## config.mk

```make
export PLATFORM = ihp-sg13g2
export DESIGN_NAME = modn_count_ctrl_flat
export DESIGN_NICKNAME = d
export VERILOG_FILES = /design/src/rtl/modn_count_ctrl_if.sv /design/src/rtl/modn_count_ctrl.sv /design/src/flat_wrapper.sv
export SDC_FILE = /design/constraint.sdc
export NUM_CORES = 1
export LEC_CHECK = 0
export CORE_MARGIN = 30
export CORE_UTILIZATION = 48
export CTS_CLUSTER_DIAMETER = 40
export DETAILED_ROUTE_END_ITERATION = 10
export DONT_BUFFER_PORTS = 1
export GPL_ROUTABILITY_DRIVEN = 0
export GPL_TIMING_DRIVEN = 0
export HOLD_SLACK_MARGIN = 0.03
export PLACE_DENSITY = 0.72
export SLEW_MARGIN = 20
export SYNTH_ARGS = -nofsm -noshare
export SYNTH_HDL_FRONTEND = slang
export SYNTH_SLANG_ARGS = --single-unit
```

## constraint.sdc

```tcl
create_clock -name clk -period 2 [get_ports clk]
set_input_delay 0.2 -clock clk [delete_from_list [all_inputs] [get_ports clk]]
set_output_delay 0.2 -clock clk [all_outputs]
set_load 0.005 [all_outputs]
```

## src/rtl/modn_count_ctrl_if.sv

```systemverilog
// Command channel of modn_count_ctrl: a valid/ready handshake carrying the
// requested modulus and wrap budget.
interface modn_count_ctrl_if #(
    parameter int unsigned WIDTH  = 3,
    parameter int unsigned WRAP_W = 8
);
    logic              cmd_valid;
    logic              cmd_ready;
    logic [WIDTH-1:0]  cmd_mod;
    logic [WRAP_W-1:0] cmd_wraps;

    modport master (
        output cmd_valid,
        output cmd_mod,
        output cmd_wraps,
        input  cmd_ready
    );

    modport slave (
        input  cmd_valid,
        input  cmd_mod,
        input  cmd_wraps,
        output cmd_ready
    );
endinterface

```

## src/rtl/modn_count_ctrl.sv

```systemverilog
// Command-driven modulo-N counter sequencer: runs a wrap budget of N-cycles,
// flags terminal counts, and supports pause and abort.
module modn_count_ctrl #(
    parameter int unsigned WIDTH  = 3,
    parameter int unsigned WRAP_W = 8
) (
    input  logic             clk,
    input  logic             rst_n,
    modn_count_ctrl_if.slave cmd,
    input  logic             i_pause,
    input  logic             i_abort,
    output logic [WIDTH-1:0] o_count,
    output logic             o_tc,
    output logic             o_busy,
    output logic             o_done,
    output logic             o_err
);
    typedef enum logic [1:0] {StIdle, StRun, StDone} state_e;

    state_e            r_state, w_state_nxt;
    logic [WIDTH-1:0]  r_count, w_count_nxt;
    logic [WIDTH-1:0]  r_mod, w_mod_nxt;
    logic [WRAP_W-1:0] r_wraps, w_wraps_nxt;
    logic [WRAP_W-1:0] r_wrap_cnt, w_wrap_cnt_nxt;
    logic              r_err, w_err_nxt;
    logic              w_last;
    logic              w_budget_end;

    assign w_last       = (r_count == r_mod - WIDTH'(1));
    // Free-run (zero budget) never terminates; the wrap counter just rolls over.
    assign w_budget_end = (r_wraps != '0) && (r_wrap_cnt == r_wraps - WRAP_W'(1));

    always_comb begin
        w_state_nxt    = r_state;
        w_count_nxt    = r_count;
        w_mod_nxt      = r_mod;
        w_wraps_nxt    = r_wraps;
        w_wrap_cnt_nxt = r_wrap_cnt;
        w_err_nxt      = 1'b0;
        unique case (r_state)
            StIdle: begin
                if (cmd.cmd_valid) begin
                    if (cmd.cmd_mod < WIDTH'(2)) begin
                        w_err_nxt = 1'b1;
                    end else begin
                        w_mod_nxt      = cmd.cmd_mod;
                        w_wraps_nxt    = cmd.cmd_wraps;
                        w_count_nxt    = '0;
                        w_wrap_cnt_nxt = '0;
                        w_state_nxt    = StRun;
                    end
                end
            end
            StRun: begin
                if (i_abort) begin
                    w_count_nxt    = '0;
                    w_wrap_cnt_nxt = '0;
                    w_state_nxt    = StIdle;
                end else if (!i_pause) begin
                    if (w_last) begin
                        w_count_nxt    = '0;
                        w_wrap_cnt_nxt = r_wrap_cnt + WRAP_W'(1);
                        if (w_budget_end) begin
                            w_state_nxt = StDone;
                        end
                    end else begin
                        w_count_nxt = r_count + WIDTH'(1);
                    end
                end
            end
            StDone: begin
                w_count_nxt = '0;
                w_state_nxt = StIdle;
            end
            default: begin
                w_count_nxt = '0;
                w_state_nxt = StIdle;
            end
        endcase
    end

    always_ff @(posedge clk or negedge rst_n) begin
        if (!rst_n) begin
            r_state    <= StIdle;
            r_count    <= '0;
            r_mod      <= '0;
            r_wraps    <= '0;
            r_wrap_cnt <= '0;
            r_err      <= 1'b0;
        end else begin
            r_state    <= w_state_nxt;
            r_count    <= w_count_nxt;
            r_mod      <= w_mod_nxt;
            r_wraps    <= w_wraps_nxt;
            r_wrap_cnt <= w_wrap_cnt_nxt;
            r_err      <= w_err_nxt;
        end
    end

    assign cmd.cmd_ready = (r_state == StIdle);
    assign o_busy        = (r_state == StRun);
    assign o_done        = (r_state == StDone);
    assign o_count       = r_count;
    assign o_err         = r_err;
    assign o_tc          = (r_state == StRun) && !i_pause && w_last;
endmodule

```

## src/flat_wrapper.sv

```systemverilog
// flat-port wrapper written by rule: the top's interface ports become plain ports
module modn_count_ctrl_flat 
#(
    parameter int unsigned WIDTH  = 3,
    parameter int unsigned WRAP_W = 8
)
  (clk, rst_n, i_pause, i_abort, o_count, o_tc, o_busy, o_done, o_err, cmd_cmd_valid, cmd_cmd_mod, cmd_cmd_wraps, cmd_cmd_ready);
  modn_count_ctrl_if #(.WIDTH(WIDTH), .WRAP_W(WRAP_W)) cmd_i ();
  input  logic clk;
  input  logic rst_n;
  input  logic i_pause;
  input  logic i_abort;
  output logic [WIDTH-1:0] o_count;
  output logic o_tc;
  output logic o_busy;
  output logic o_done;
  output logic o_err;
  input wire logic [$bits(cmd_i.cmd_valid)-1:0] cmd_cmd_valid;
  input wire logic [$bits(cmd_i.cmd_mod)-1:0] cmd_cmd_mod;
  input wire logic [$bits(cmd_i.cmd_wraps)-1:0] cmd_cmd_wraps;
  output wire logic [$bits(cmd_i.cmd_ready)-1:0] cmd_cmd_ready;
  assign cmd_i.cmd_valid = cmd_cmd_valid;
  assign cmd_i.cmd_mod = cmd_cmd_mod;
  assign cmd_i.cmd_wraps = cmd_cmd_wraps;
  assign cmd_cmd_ready = cmd_i.cmd_ready;
  modn_count_ctrl #(.WIDTH(WIDTH), .WRAP_W(WRAP_W)) u_core (.clk(clk), .rst_n(rst_n), .cmd(cmd_i), .i_pause(i_pause), .i_abort(i_abort), .o_count(o_count), .o_tc(o_tc), .o_busy(o_busy), .o_done(o_done), .o_err(o_err));
endmodule
```

## ihp-sg13g2_excerpts/config.mk

```make
# Some lines of ihp-sg13g2/config.mk
# A value set with ?= is a default, which the design's own settings replace.
export DONT_USE_CELLS += \
sg13g2_lgcp_1 \
sg13g2_sighold \
sg13g2_slgcp_1 \
sg13g2_dfrbp_2
export IO_PLACER_V ?= Metal2
export IO_PLACER_H ?= Metal3
export MIN_ROUTING_LAYER    ?= Metal2
export MAX_ROUTING_LAYER    ?= Metal5
```

## ihp-sg13g2_excerpts/tech.lef

```lef
# Some lines of ihp-sg13g2/lef/sg13g2_tech.lef
LAYER Metal2
  TYPE ROUTING ;
  DIRECTION VERTICAL ;
  PITCH 0.48 ;
  WIDTH 0.20 ;
END Metal2
LAYER Metal3
  TYPE ROUTING ;
  DIRECTION HORIZONTAL ;
  PITCH 0.42 ;
  WIDTH 0.20 ;
END Metal3
LAYER Metal4
  TYPE ROUTING ;
  DIRECTION VERTICAL ;
  PITCH 0.48 ;
  WIDTH 0.20 ;
END Metal4
LAYER Metal5
  TYPE ROUTING ;
  DIRECTION HORIZONTAL ;
  PITCH 0.42 ;
  WIDTH 0.20 ;
END Metal5
# Some lines of ihp-sg13g2/lef/sg13g2_stdcell.lef
SITE CoreSite
  CLASS CORE ;
  SIZE 0.48 BY 3.78 ;
END CoreSite
```

## ihp-sg13g2_excerpts/setRC.tcl

```tcl
# Some lines of ihp-sg13g2/setRC.tcl
# Resistance in kohm and capacitance in pF, per um of wire. Final timing uses extracted values instead.
set_layer_rc -layer Metal2 -resistance 2.53519E-03 -capacitance 1.69121E-04
set_layer_rc -layer Metal3 -resistance 1.54329E-03 -capacitance 1.82832E-04
set_layer_rc -layer Metal4 -resistance 6.31424E-04 -capacitance 1.66454E-04
set_layer_rc -layer Metal5 -resistance 6.84051E-04 -capacitance 8.57431E-05
set_wire_rc -signal -resistance 2.07259E-03 -capacitance 1.73072E-04
set_wire_rc -clock -resistance 2.48603E-03 -capacitance 1.44812E-04
```

## ihp-sg13g2_excerpts/cells.lib

```liberty
/* An excerpt, not the whole library; the values are those that the flow read. It holds, for a
   selection of cell families, the type with the most instances after synthesis of run 1. Some cells
   of the worst setup path after layout of run 1 are included. Some of that path's arcs have their
   delay table, with only the index points near the path's slews and loads. Other cells, attributes
   and tables are omitted. */
/* ihp-sg13g2/lib/sg13g2_stdcell_typ_1p20V_25C.lib */
library (sg13g2_stdcell_typ_1p20V_25C) {
  delay_model : table_lookup;
  capacitive_load_unit (1,pf);
  leakage_power_unit : "1pW";
  time_unit : "1ns";
  voltage_unit : "1V";
  nom_temperature : 25;
  nom_voltage : 1.2;
  operating_conditions (sg13g2_stdcell_typ_1p20V_25C) {
    process : 1;
    temperature : 25;
    voltage : 1.2;
  }
  lu_table_template (TIMING_DELAY_7x7ds1) {
    variable_1 : input_net_transition;
    variable_2 : total_output_net_capacitance;
  }
  cell (sg13g2_buf_2) {
    area : 9.072;
    pin (X) {
      direction : "output";
      function : "A";
      timing () {
        related_pin : "A";
        timing_sense : positive_unate;
        timing_type : combinational;
        cell_rise (TIMING_DELAY_7x7ds1) {
          index_1 ("0.0186, 0.0966");
          index_2 ("0.0468, 0.078, 0.1296");
          values ( \
            "0.126202, 0.169967, 0.241918", \
            "0.164723, 0.20844, 0.280341" \
          );
        }
      }
    }
    pin (A) {
      direction : "input";
      capacitance : 0.00261926;
      rise_capacitance : 0.002663;
      fall_capacitance : 0.00257552;
    }
  }
  cell (sg13g2_dfrbpq_1) {
    area : 48.9888;
    cell_leakage_power : 510.516;
    pin (Q) {
      direction : "output";
      function : "IQ";
    }
    pin (CLK) {
      direction : "input";
      capacitance : 0.00276968;
      rise_capacitance : 0.00296935;
      fall_capacitance : 0.00253673;
    }
    pin (D) {
      direction : "input";
      capacitance : 0.00141962;
      rise_capacitance : 0.00140953;
      fall_capacitance : 0.00142972;
    }
    pin (RESET_B) {
      direction : "input";
      capacitance : 0.00508666;
      rise_capacitance : 0.00509659;
      fall_capacitance : 0.00507838;
    }
    ff (IQ,IQN) {
      clear : "RESET_B'";
      clocked_on : "CLK";
      next_state : "D";
    }
  }
  cell (sg13g2_dfrbpq_2) {
    area : 50.8032;
    pin (Q) {
      direction : "output";
      function : "IQ";
      timing () {
        related_pin : "CLK";
        timing_sense : non_unate;
        timing_type : rising_edge;
        cell_rise (TIMING_DELAY_7x7ds1) {
          index_1 ("0.0186, 0.0966");
          index_2 ("0.001, 0.0468");
          values ( \
            "0.167479, 0.239245", \
            "0.205028, 0.276785" \
          );
        }
      }
    }
    pin (CLK) {
      direction : "input";
      capacitance : 0.00277906;
      rise_capacitance : 0.00297907;
      fall_capacitance : 0.00254571;
    }
    pin (D) {
      direction : "input";
      capacitance : 0.00142328;
      rise_capacitance : 0.00141333;
      fall_capacitance : 0.00143324;
    }
    pin (RESET_B) {
      direction : "input";
      capacitance : 0.00513072;
      rise_capacitance : 0.00514108;
      fall_capacitance : 0.00512209;
    }
    ff (IQ,IQN) {
      clear : "RESET_B'";
      clocked_on : "CLK";
      next_state : "D";
    }
  }
  cell (sg13g2_inv_1) {
    area : 5.4432;
    pin (Y) {
      direction : "output";
      function : "!(A)";
      timing () {
        related_pin : "A";
        timing_sense : negative_unate;
        timing_type : combinational;
        cell_fall (TIMING_DELAY_7x7ds1) {
          index_1 ("0.0966, 0.174");
          index_2 ("0.001, 0.0234, 0.039");
          values ( \
            "0.0396842, 0.11785, 0.155482", \
            "0.0504068, 0.151895, 0.196172" \
          );
        }
      }
    }
    pin (A) {
      direction : "input";
      capacitance : 0.00286745;
      rise_capacitance : 0.0029192;
      fall_capacitance : 0.00281571;
    }
  }
  cell (sg13g2_mux2_1) {
    area : 18.144;
    cell_leakage_power : 246.339;
    pin (X) {
      direction : "output";
      function : "(!S*A0)+(S*A1)";
    }
    pin (A0) {
      direction : "input";
      capacitance : 0.00278055;
      rise_capacitance : 0.00282301;
      fall_capacitance : 0.00273808;
    }
    pin (A1) {
      direction : "input";
      capacitance : 0.00288461;
      rise_capacitance : 0.0029269;
      fall_capacitance : 0.00284232;
    }
    pin (S) {
      direction : "input";
      capacitance : 0.00505031;
      rise_capacitance : 0.00509659;
      fall_capacitance : 0.00500403;
    }
  }
  cell (sg13g2_nor2_1) {
    area : 7.2576;
    cell_leakage_power : 82.9235;
    pin (Y) {
      direction : "output";
      function : "!(A+B)";
    }
    pin (A) {
      direction : "input";
      capacitance : 0.00304068;
      rise_capacitance : 0.00301218;
      fall_capacitance : 0.00306918;
    }
    pin (B) {
      direction : "input";
      capacitance : 0.00291906;
      rise_capacitance : 0.00299277;
      fall_capacitance : 0.00284534;
    }
  }
  cell (sg13g2_nor2b_2) {
    area : 12.7008;
    pin (Y) {
      direction : "output";
      function : "!(A+!B_N)";
      timing () {
        related_pin : "B_N";
        timing_sense : positive_unate;
        timing_type : combinational;
        cell_rise (TIMING_DELAY_7x7ds1) {
          index_1 ("0.0186, 0.0966, 0.174");
          index_2 ("0.001, 0.0468");
          values ( \
            "0.0785573, 0.213982", \
            "0.116584, 0.252127", \
            "0.14183, 0.278166" \
          );
        }
      }
    }
    pin (A) {
      direction : "input";
      capacitance : 0.00567165;
      rise_capacitance : 0.00582798;
      fall_capacitance : 0.00551533;
    }
    pin (B_N) {
      direction : "input";
      capacitance : 0.00268047;
      rise_capacitance : 0.00272502;
      fall_capacitance : 0.00263592;
    }
  }
}
```

* Word-level counts from Yosys, hierarchy flattened
Cells that the tools add are included.
** Cells by class
- Add/subtract/negate cells :: 4
- Multiply operators :: 0
- Divide/modulo/power cells :: 0
- $lt $le $gt $ge :: 1
- Equal/unequal tests :: 9
- Shift-type cells :: 0
- Muxes and demuxes :: 22
- Bitwise logic cells :: 1
- Reductions and logical operators :: 11
** Operator list (count)
- 2-to-1 mux 8 bit :: 5
- one-hot mux 8 bit (2 select lines) :: 1
- 2-to-1 mux 3 bit :: 5
- 2-to-1 mux 2 bit :: 6
- AND reduction 5 bit :: 2
- adder 8 x 1 -> 8 bit (second input constant) :: 1
- equality test 8 bit :: 1
- nonzero test 8 bit :: 1
- subtractor 8 x 1 -> 8 bit (second input constant) :: 1
- inequality test 3 x 2 -> 1 bit (second input constant) :: 2
- one-hot mux 3 bit (2 select lines) :: 1
- AND reduction 3 bit :: 2
- inequality test 2 bit (second input constant) :: 2
- one-hot mux 2 bit (2 select lines) :: 1
- adder 3 x 1 -> 3 bit (second input constant) :: 1
- equality test 3 bit :: 1
- logical AND 1 bit :: 3
- less-than comparator 3 x 2 -> 1 bit (second input constant) :: 1
- 2-to-1 mux 1 bit :: 3
- inequality test 3 bit (second input constant) :: 1
- subtractor 3 x 1 -> 3 bit (second input constant) :: 1
- equality test 2 x 1 -> 1 bit (second input constant) :: 1
- equality test 2 bit (second input constant) :: 1
- zero test 2 bit :: 1
- other kinds (3) :: 3
** Storage, ports and cells
- Register bits :: 25
- Bits in latches :: 0
- Bits in writable memories :: 0
- ROM bits :: 0
- Bits of input ports :: 16
- Output and inout bits :: 8
- Memories kept :: 0

* Longest topological paths before layout
Gate-level depths: netlist of run 1.
- Word-level depth :: 8
- Gate-level depth with buffers :: 7
- Mapped depth without buffers :: 6

* Least setup slack after synthesis of run 1
OpenSTA, ideal clock, no wires.
- Kind :: register -> output
- Start :: reg u_core.r_count[0], in the netlist u_core.o_count[0]
- End :: out o_tc
- Arrival :: 0.931 ns
- Slack :: 0.869 ns
- Stages on the path, launching flop included :: 8
- Path buffers :: 2
- Cell sequence :: dfrbpq_1 -> nor2b_2 -> nand3b_1 -> a221oi_1 -> buf_4 -> buf_8 -> inv_1 -> nor2_1
** On the way
- Longest elaborated chain between the ends :: 2
** RTL lines
- start: declaration :: RTL line modn_count_ctrl.sv:21 : logic [WIDTH-1:0] r_count, w_count_nxt;
- start signal: assignment :: RTL line modn_count_ctrl.sv:92 : r_count <= w_count_nxt;
- equality test 3 bit :: RTL line modn_count_ctrl.sv:29 : assign w_last = (r_count == r_mod - WIDTH'(1));
- logical AND 1 bit :: RTL line modn_count_ctrl.sv:105 : assign o_tc = (r_state == StRun) && !i_pause && w_last;
- end: declaration :: RTL line flat_wrapper.sv:14 : output logic o_tc;
Every way passes these cells.

* Final worst setup path of run 1
Same ends and word-level chain as after synthesis.

* Cells and area after synthesis of run 1, for the excerpt's cell types
** Cells by type
- dfrbpq_1 :: count 25, area 1224.7 um^2
- nor2_1 :: count 19, area 137.9 um^2
- mux2_1 :: count 16, area 290.3 um^2
- inv_1 :: count 9, area 49.0 um^2
- buf_2 :: count 2, area 18.1 um^2
- nor2b_2 :: count 1, area 12.7 um^2
- other types (26) :: count 108, area 1159.3 um^2
- total :: count 180, area 2892.0 um^2

* Cell delays on the worst setup path of the routed design of run 1
With extracted wires. A load is pins plus wire; the timer also models wire resistance, so a delay can differ from the table's value at that load.
** Launch
- Kind :: register -> output
- Launch clock arrival :: 0.1930 ns
** Arc by arc
- dfrbpq_2 :: pins CLK->Q, transitions rise->rise, input wire delay 0.0000 ns, slew at the input 0.0468 ns, load 0.0412 pF, arc delay 0.2434 ns, output arrival 0.4364 ns
- nor2b_2 :: pins B_N->Y, transitions rise->rise, input wire delay 0.0012 ns, slew at the input 0.0937 ns, load 0.0122 pF, arc delay 0.1484 ns, output arrival 0.5860 ns
- nand3b_1 :: pins C->Y, transitions rise->fall, input wire delay 0.0000 ns, slew at the input 0.0707 ns, load 0.0063 pF, arc delay 0.1098 ns, output arrival 0.6958 ns
- a221oi_1 :: pins A2->Y, transitions fall->rise, input wire delay 0.0001 ns, slew at the input 0.0919 ns, load 0.0061 pF, arc delay 0.1925 ns, output arrival 0.8884 ns
- buf_4 :: pins A->X, transitions rise->rise, input wire delay 0.0001 ns, slew at the input 0.1428 ns, load 0.0094 pF, arc delay 0.1372 ns, output arrival 1.0257 ns
- buf_2 :: pins A->X, transitions rise->rise, input wire delay 0.0001 ns, slew at the input 0.0326 ns, load 0.0482 pF, arc delay 0.1344 ns, output arrival 1.1602 ns
- buf_8 :: pins A->X, transitions rise->rise, input wire delay 0.0009 ns, slew at the input 0.1049 ns, load 0.0104 pF, arc delay 0.1000 ns, output arrival 1.2612 ns
- buf_1 :: pins A->X, transitions rise->rise, input wire delay 0.0001 ns, slew at the input 0.0230 ns, load 0.0396 pF, arc delay 0.1622 ns, output arrival 1.4234 ns
- inv_1 :: pins A->Y, transitions rise->fall, input wire delay 0.0003 ns, slew at the input 0.1662 ns, load 0.0123 pF, arc delay 0.0992 ns, output arrival 1.5229 ns
- nor2_1 :: pins B->Y, transitions fall->rise, input wire delay 0.0001 ns, slew at the input 0.0726 ns, load 0.0107 pF, arc delay 0.1123 ns, output arrival 1.6353 ns
** At the end point
- Arrival :: 1.6355 ns
- Data required time :: 1.8000 ns
- Slack :: 0.1645 ns

==> flow_metrics.env, run 1 <==
export IMPL_diodes=0
export IMPL_tns_ns=0
export IMPL_final_common_cell="dfrbpq_1"
export IMPL_core_area_mm2=0.00584
export IMPL_crit_type="reg2out"
export IMPL_yosysWarningCount=1
export IMPL_ys_seq_area_share_pct=42.3
export IMPL_fp_dieH_um=138
export IMPL_htree_levels=2
export IMPL_drt_iter0_markers=146
export IMPL_reg2reg_to="u_core.r_state[1]"
export IMPL_die_area_mm2=0.0189
export IMPL_ys_ff_latch=25
export IMPL_hold_start="cmd_cmd_valid"
export IMPL_period_needed_ns=1.84
export IMPL_status="finished clean"
export IMPL_drt_wl_total_um=5730
export IMPL_cts_sinks=25
export IMPL_tightest_slew_ns=0.354
export IMPL_cts_buffers=5
export IMPL_routed_via_density=7.14
export IMPL_nets=208
export IMPL_worst_ep_arrival_time_ns=1.64
export IMPL_syn_to_final_growth_pct=4.45
export IMPL_drv_fanout=0
export IMPL_antenna_found_initial=0
export IMPL_well_tap_count=0
export IMPL_synth_main_ff_cell="dfrbpq_1"
export IMPL_grt_overflow_total=0
export IMPL_avgSynthCellArea_um2=16.1
export IMPL_whs_path_depth=1
export IMPL_postRouteAntennaNets=0
export IMPL_syn_nets=196
export IMPL_wl_metal4_um=238
export IMPL_final_max_slew_viol_count=0
export IMPL_ios=24
export IMPL_cp_required_ns=1.80
export IMPL_initial_core_util_pct=49.5
export IMPL_synth_top_area_cell="dfrbpq_1"
export IMPL_rows=20
export IMPL_synth_top_area_share_pct=42.3
export IMPL_hold_path_class="in2reg"
export IMPL_dp_hpwl_um=4450
export IMPL_clk_pin_slew_ns=0.05
export IMPL_drive_gt1_share_pct=8.29
export IMPL_drtPass1Iterations=4
export IMPL_p_leak_nw=189
export IMPL_via_count=1378
export IMPL_ff2ff_path_depth=9
export IMPL_cts_tree="built"
export IMPL_synth_cell_types=32
export IMPL_synth_area_leaders="dfrbpq_1 42%, mux2_1 10%, nor2_1 4.8%"
export IMPL_whs_endpoint="u_core.o_err"
export IMPL_io_buffers=0
export IMPL_min_period_over_period_pct=91.8
export IMPL_fin_util_pct=51.7
export IMPL_reg2reg_slack_ns=0.39
export IMPL_cts_setup_buffers=0
export IMPL_grt_pass1_wl_um=8930
export IMPL_clock_latency_ns=0.19
export IMPL_ir_worst_vdd_mv=2.59
export IMPL_grt_max_degree=26
export IMPL_p_per_area_mw_per_mm2=422
export IMPL_n_fill_cell=340
export IMPL_slew_headroom_pct=85.9
export IMPL_dr_wl_metal3_um=2430
export IMPL_syn_area_mm2=0.00289
export IMPL_crit_path_end_kind="output port"
export IMPL_drt_metal2_wl_um=3060
export IMPL_maxCapViolCount=0
export IMPL_cp_max_fo=8
export IMPL_fmax_mhz=545
export IMPL_grt_usage_pct=4.12
export IMPL_syn_inst=180
export IMPL_skew_ns=0.00396
export IMPL_cts_root_buf="buf_4"
export IMPL_hold_slack_ns=0.0838
export IMPL_layout_common_cells="24 x dfrbpq_1, 19 x nor2_1, 16 x mux2_1"
export IMPL_finalSetupViolations=0
export IMPL_rsz0062_at_grt="no"
export IMPL_start_kind="register"
export IMPL_cts_path_max_buffers=2
export IMPL_reg2reg_from="u_core.o_count[0]"
export IMPL_post_route_drc_count=0
export IMPL_cts_hold_buffers_added=0
export IMPL_post_drt_wl_per_cell_um=29.7
export IMPL_die_w_um=138
export IMPL_hold_viol=0
export IMPL_grt_pass1_vias=1319
[registers in the layout, summed over array words and instances (netlist names)]
| name | count |
|---|---|
| u_core.r_mod | 3 |
| u_core.r_wrap_cnt | 8 |
| u_core.r_state | 2 |
| u_core.o_count | 3 |
| u_core.o_err | 1 |
| u_core.r_wraps | 8 |
[stage by stage]
step	total power [mW]	setup slack [ns]	cell area [um^2]	cells
finish	1.27	0.164	3020	193
global route	1.33	0.0216	3020	193
CTS	1.28	0.0424	3020	193
detailed placement	1.07	0.212	2930	185
global placement	1.05	0.696	2890	180
floorplan	1.01	0.869	2890	180
[synthesized netlist by cell type, drive strengths merged (4+ instances only)]
library cell and instances:
dfrbpq 25, nor2 19, mux2 16, o21ai 12, and2 9, inv 9, nand2 9, nand2b 8
nor2b 8, nor3 7, nand3 6, nor4 6, buf 5, a21o 4, a221oi 4, nand4 4
[kinds of logic (layout without fill, tap and decap cells)]
kind of cell              Yosys count  after routing  share of synthesized area [%]
AOI/OAI and AO/OA                  26             26                           9.59
xor gates and xnor gates            6              6                           3.01
buffers and inverters              14             27                           3.89
DFF                                25             25                           42.3
muxes                              16             16                           10.0
and+or+nand+nor                    93             93                           31.1
[layout make-up]
type                            instances  area (um^2)  share of cell area [%]
Sequential cell                        25         1230                    40.6
Buffer                                  5         63.5                    2.10
Timing Repair Buffer                    5         38.1                    1.26
Clock inverter                          3         16.3                   0.541
Inverter                                9         49.0                    1.62
Multi-Input combinational cell        141         1550                    51.5
Clock buffer                            5         72.6                    2.40
[report_power, final]
part	internal [mW]	switching [mW]
registers	0.764	0.0678
clock network	0.0969	0.108
logic	0.119	0.118
[timing repair]
item / CTS / global route
hold endpoints to repair: 0 / 0
resized for setup: 1 / 1
cloned: 0 / 0
endpoints found under the setup margin: 1 / 1
[routing by layer]
layer	global-route usage, %	part of all wire (%)	up-vias
Metal5	0	0.052	-
Metal4	0	4.2	2
Metal3	6.11	42	52
Metal2	10.9	53	639
Metal1	-	-	685
[critical path, stage by stage (launching register included)]
cell	delay [ns]
dfrbpq_2	0.24
nor2b_2	0.15
nand3b_1	0.11
a221oi_1	0.19
buf_4	0.14
buf_2	0.13
buf_8	0.10
buf_1	0.16
inv_1	0.10
nor2_1	0.11
[worst max-delay path by stage]
stage | startpoint | to | slack, ns | cells after the start
2_1_floorplan | u_core.o_count[0] | o_tc | 0.87 | 7
3_3_place_gp | u_core.o_count[0] | o_tc | 0.70 | 7
3_5_place_dp | u_core.o_count[0] | o_tc | 0.21 | 9
4_1_cts | u_core.o_count[0] | o_tc | 0.04 | 9
5_1_grt | u_core.o_count[0] | o_tc | 0.02 | 9
6_report | u_core.o_count[0] | o_tc | 0.16 | 9
(Power assumes the default switching activity.)
==> inputs of run 2 (changes only) <==
Settings changed: HOLD_SLACK_MARGIN 0.03 to 0.1.
==> run 2 against run 1 <==
Die area did not move. Cell area rose by 4.3%. Clock skew barely moved. Core utilization rose by 2.2 points.
==> flow_metrics.env, run 2 (synthesis results as in run 1) <==
export IMPL_grt_max_degree=26
export IMPL_hold_path_class="in2reg"
export IMPL_grt_pass1_wl_um=8970
export IMPL_cts_root_buf="buf_4"
export IMPL_via_count=1400
export IMPL_drt_wl_total_um=6050
export IMPL_nets=216
export IMPL_final_common_cell="dfrbpq_1"
export IMPL_n_fill_cell=335
export IMPL_hold_slack_ns=0.122
export IMPL_wl_metal4_um=202
export IMPL_final_cells=201
export IMPL_rows=20
export IMPL_core_area_mm2=0.00584
export IMPL_slew_headroom_pct=85.9
export IMPL_grt_pass1_vias=1323
export IMPL_routed_via_density=6.97
export IMPL_period_needed_ns=1.85
export IMPL_tightest_slew_ns=0.353
export IMPL_cts_sinks=25
export IMPL_drv_fanout=0
export IMPL_layout_common_cells="24 x dfrbpq_1, 19 x nor2_1, 16 x mux2_1"
export IMPL_grt_usage_pct=4.15
export IMPL_cp_required_ns=1.80
export IMPL_p_per_area_mw_per_mm2=410
export IMPL_dr_wl_metal3_um=2570
export IMPL_syn_to_final_growth_pct=8.97
export IMPL_drtPass1Iterations=4
export IMPL_setup_ws_ns=0.153
export IMPL_drt_iter0_markers=164
export IMPL_die_area_mm2=0.0189
export IMPL_top_layer="Metal4"
export IMPL_die_w_um=138
export IMPL_grt_overflow_total=0
export IMPL_ir_worst_vdd_mv=2.60
export IMPL_reg_largest_list="u_core.r_wrap_cnt: 8 flops, u_core.r_wraps: 8 flops"
export IMPL_final_max_slew_viol_count=0
export IMPL_cts_buffers=5
export IMPL_dp_hpwl_um=4450
export IMPL_initial_core_util_pct=49.5
export IMPL_diodes=0
export IMPL_cp_max_fo=8
export IMPL_clock_latency_ns=0.19
export IMPL_post_route_drc_count=0
export IMPL_tns_ns=0
export IMPL_post_drt_wl_per_cell_um=30.1
export IMPL_fmax_mhz=541
export IMPL_clk_pin_slew_ns=0.05
export IMPL_start_kind="register"
export IMPL_cts_setup_buffers=0
export IMPL_worst_ep_arrival_time_ns=1.65
export IMPL_skew_ns=0.00396
export IMPL_post_place_ws_ns=0.212
export IMPL_min_period_over_period_pct=92.4
export IMPL_dp_cells=185
export IMPL_fp_dieH_um=138
export IMPL_drt_metal2_wl_um=3280
export IMPL_postRouteAntennaNets=0
export IMPL_finalSetupViolations=0
export IMPL_io_buffers=0
export IMPL_antenna_found_initial=0
export IMPL_cts_path_max_buffers=2
export IMPL_rsz0062_at_grt="no"
export IMPL_crit_type="reg2out"
export IMPL_drive_gt1_share_pct=7.96
export IMPL_htree_levels=2
export IMPL_cts_tree="built"
export IMPL_well_tap_count=0
export IMPL_crit_path_end_kind="output port"
export IMPL_p_leak_nw=183
export IMPL_maxCapViolCount=0
export IMPL_ios=24
export IMPL_hold_viol=0
export IMPL_status="finished clean"
export IMPL_p_total_mw=1.29
==> run 2: layout make-up <==
type                            instances  area (um^2)  area share, %
Multi-Input combinational cell        141         1550           49.3
Sequential cell                        25         1230           38.9
Timing Repair Buffer                   13          169           5.35
Clock buffer                            5         72.6           2.30
Buffer                                  5         63.5           2.01
Inverter                                9         49.0           1.55
Clock inverter                          3         16.3          0.518
==> run 2: path summary, 6_finish.rpt <==
| path | startpoint | end | slack, ns | cells after the start |
|---|---|---|---|---|
| max | u_core.o_count[0] | o_tc | 0.15 | 9 |
| min | cmd_cmd_mod[2] | u_core.o_err | 0.12 | 2 |
| max reg2reg | u_core.o_count[0] | u_core.r_state[1] | 0.38 | 9 |
| min reg2reg | u_core.r_mod[2] | u_core.r_mod[2] | 0.34 | 1 |
| max in group asynchronous | rst_n | u_core.r_wrap_cnt[7] | 1.31 | 1 |
| min in group asynchronous | rst_n | u_core.o_count[0] | 0.52 | 1 |
==> run 2: where the power goes <==
part | switching [mW] | internal, mW
clock | 0.109 | 0.0969
combinational | 0.127 | 0.128
sequential | 0.0696 | 0.764
total | 0.305 | 0.988
==> run 2: through the flow <==
| step | util, % | cell area (um^2) |
|---|---|---|
| 5_1_grt | 53.9 | 3150 |
| 3_3_place_gp | 49.5 | 2890 |
| 4_1_cts | 52.0 | 3040 |
| 3_5_place_dp | 50.1 | 2930 |
| 6_report | 53.9 | 3150 |
| 2_1_floorplan | - | 2890 |
==> run 2: repair_timing <==
| action | in CTS | in global routing |
|---|---|---|
| pin swaps | 0 | 0 |
| endpoints found under the hold margin | 1 | 9 |
| gates resized for setup | 1 | 1 |
| setup endpoints to repair | 1 | 1 |
| hold buffers | 1 | 7 |
==> run 2: worst max-delay path: stages (launching register included) <==
cell      delay, ns
dfrbpq_2       0.25
nor2b_2        0.15
nand3b_1       0.11
a221oi_1       0.19
buf_4          0.14
buf_2          0.13
buf_8          0.10
buf_1          0.17
inv_1          0.10
nor2_1         0.11
==> run 2: layer usage <==
layer	GRT usage, %	vias to the layer above
Metal1	-	704
Metal2	11.0	658
Metal3	6.11	38
Metal4	0	0
Metal5	0	-
==> inputs of run 3 (changes only) <==
Settings changed: CORE_UTILIZATION 48 to 41, PLACE_DENSITY 0.72 to 0.64.
==> run 3 against run 2 <==
The flow now finishes with violations (fanout limit). Largest cell class unchanged. Sequential power hardly changed. Largest power group unchanged. Combinational power about the same. Highest routed layer unchanged. Die area up 9.5%. Cell area unchanged.
==> flow_metrics.env, run 3 (synthesis results as in run 1) <==
export IMPL_p_int_mw=0.988
export IMPL_drt_metal2_wl_um=3220
export IMPL_worst_ep_arrival_time_ns=1.60
export IMPL_status="finished with violations"
export IMPL_post_route_drc_count=0
export IMPL_tns_ns=0
export IMPL_slew_headroom_pct=84.9
export IMPL_switching_share_pct=23.9
export IMPL_n_fill_cell=427
export IMPL_reg_largest_list="u_core.r_wrap_cnt: 8 flops, u_core.r_wraps: 8 flops"
export IMPL_grt_usage_pct=4.11
export IMPL_die_area_mm2=0.0207
export IMPL_seq_area_mm2=0.00123
export IMPL_core_area_mm2=0.00695
export IMPL_grt_overflow_total=0
export IMPL_grt_max_degree=26
export IMPL_finalSetupViolations=0
export IMPL_drv_fanout=2
export IMPL_drive_gt1_share_pct=7.96
export IMPL_violations="fanout limit"
export IMPL_wl_metal4_um=129
export IMPL_well_tap_count=0
export IMPL_maxCapViolCount=0
export IMPL_period_needed_ns=1.80
export IMPL_drtPass1Iterations=4
export IMPL_cts_root_buf="buf_4"
export IMPL_start_kind="register"
export IMPL_rsz0062_at_grt="no"
export IMPL_antenna_found_initial=0
export IMPL_die_w_um=144
export IMPL_clock_latency_ns=0.20
export IMPL_cp_max_fo=8
export IMPL_syn_to_final_growth_pct=8.97
export IMPL_crit_path_end_kind="output port"
export IMPL_via_count=1403
export IMPL_io_buffers=0
export IMPL_ir_worst_vdd_mv=2.01
export IMPL_cts_buffers=5
export IMPL_fp_dieH_um=144
export IMPL_clkPwrFrac_pct=16.7
export IMPL_initial_core_util_pct=41.6
export IMPL_grt_pass1_wl_um=9280
export IMPL_layout_common_cells="24 x dfrbpq_1, 19 x nor2_1, 16 x mux2_1"
export IMPL_placed_area_mm2=0.00293
export IMPL_cp_required_ns=1.80
export IMPL_cts_tree="built"
export IMPL_cts_setup_buffers=0
export IMPL_drt_wl_total_um=6100
export IMPL_postRouteAntennaNets=0
export IMPL_crit_type="reg2out"
export IMPL_multi_input_area_mm2=0.00155
export IMPL_p_leak_nw=250
export IMPL_post_drt_wl_per_cell_um=30.3
export IMPL_cts_path_max_buffers=2
export IMPL_fmax_mhz=556
export IMPL_dp_hpwl_um=4450
export IMPL_ios=24
export IMPL_drt_iter0_markers=101
export IMPL_htree_levels=2
export IMPL_combPwrFrac_pct=19.5
export IMPL_pwr_share_seq_pct=63.9
export IMPL_cts_sinks=25
export IMPL_nets=216
export IMPL_dr_wl_metal3_um=2750
export IMPL_p_per_area_mw_per_mm2=412
export IMPL_clk_pin_slew_ns=0.06
export IMPL_hold_viol=0
export IMPL_skew_ns=0.00872
export IMPL_final_common_cell="dfrbpq_1"
export IMPL_top_layer="Metal4"
export IMPL_tightest_slew_ns=0.378
export IMPL_hold_path_class="in2reg"
export IMPL_min_period_over_period_pct=90.0
export IMPL_grt_pass1_vias=1423
export IMPL_power_switching_mw=0.311
export IMPL_rows=22
export IMPL_diodes=0
export IMPL_routed_via_density=6.98
export IMPL_final_max_slew_viol_count=0
export IMPL_final_area_mm2=0.00315
==> run 3: cell type report <==
cell class                 instances  share of cell area [%]
buffer                             5                    2.01
clock inverter                     3                   0.518
clock buffer                       5                    2.30
sequential                        25                    38.9
timing repair buffer              13                    5.35
multi-input combinational        141                    49.3
inverter                           9                    1.55
==> run 3: per-layer routing <==
layer / vias up / track usage, %
Metal5: - / 0
Metal2: 669 / 9.84
Metal4: 0 / 0
Metal1: 701 / -
Metal3: 33 / 6.93
==> run 3: what timing repair did <==
item | in CTS | in global routing
endpoints found under the setup margin | 0 | 1
resized for setup | 0 | 2
hold buffers | 4 | 4
endpoints found under the hold margin | 3 | 10
==> run 3: power by group through the flow <==
stage	combinational (mW)	clock (mW)	sequential, mW
after floorplan	0.189	0	0.817
after global placement	0.217	0	0.836
after detailed placement	0.232	0	0.840
after CTS	0.240	0.222	0.830
after global routing	0.278	0.241	0.840
final	0.253	0.217	0.830
==> run 3: worst max-delay path, cell delays in order (launching register included) <==
cell	delay, ns
dfrbpq_2	0.25
nor2b_2	0.14
nand3b_1	0.10
a221oi_1	0.18
buf_4	0.14
buf_2	0.14
buf_8	0.10
buf_1	0.16
inv_1	0.09
nor2_1	0.11
==> run 3: metrics by stage <==
step                      hold slack (ns)  util [%]  power (mW)  setup slack, ns  std cells
after floorplan                     0.287         -        1.01            0.869        180
after global placement              0.288      41.6        1.05            0.686        180
after detailed placement            0.289      42.2        1.07            0.252        185
after CTS                           0.101      44.4        1.29          0.00273        197
after global routing                0.105      45.4        1.36           0.0133        201
final                               0.119      45.4        1.30            0.200        201
==> run 3: final timing paths <==
path	from	end	slack, ns	depth (start not counted)
setup / recovery	u_core.o_count[0]	o_tc	0.20	9
hold / removal	cmd_cmd_mod[2]	u_core.o_err	0.12	2
setup reg to reg	u_core.o_count[0]	u_core.r_state[0]	0.44	9
hold reg to reg	u_core.r_mod[2]	u_core.r_mod[2]	0.34	1
max in group asynchronous	rst_n	u_core.r_wrap_cnt[5]	1.22	1
min in group asynchronous	rst_n	u_core.o_count[0]	0.45	1
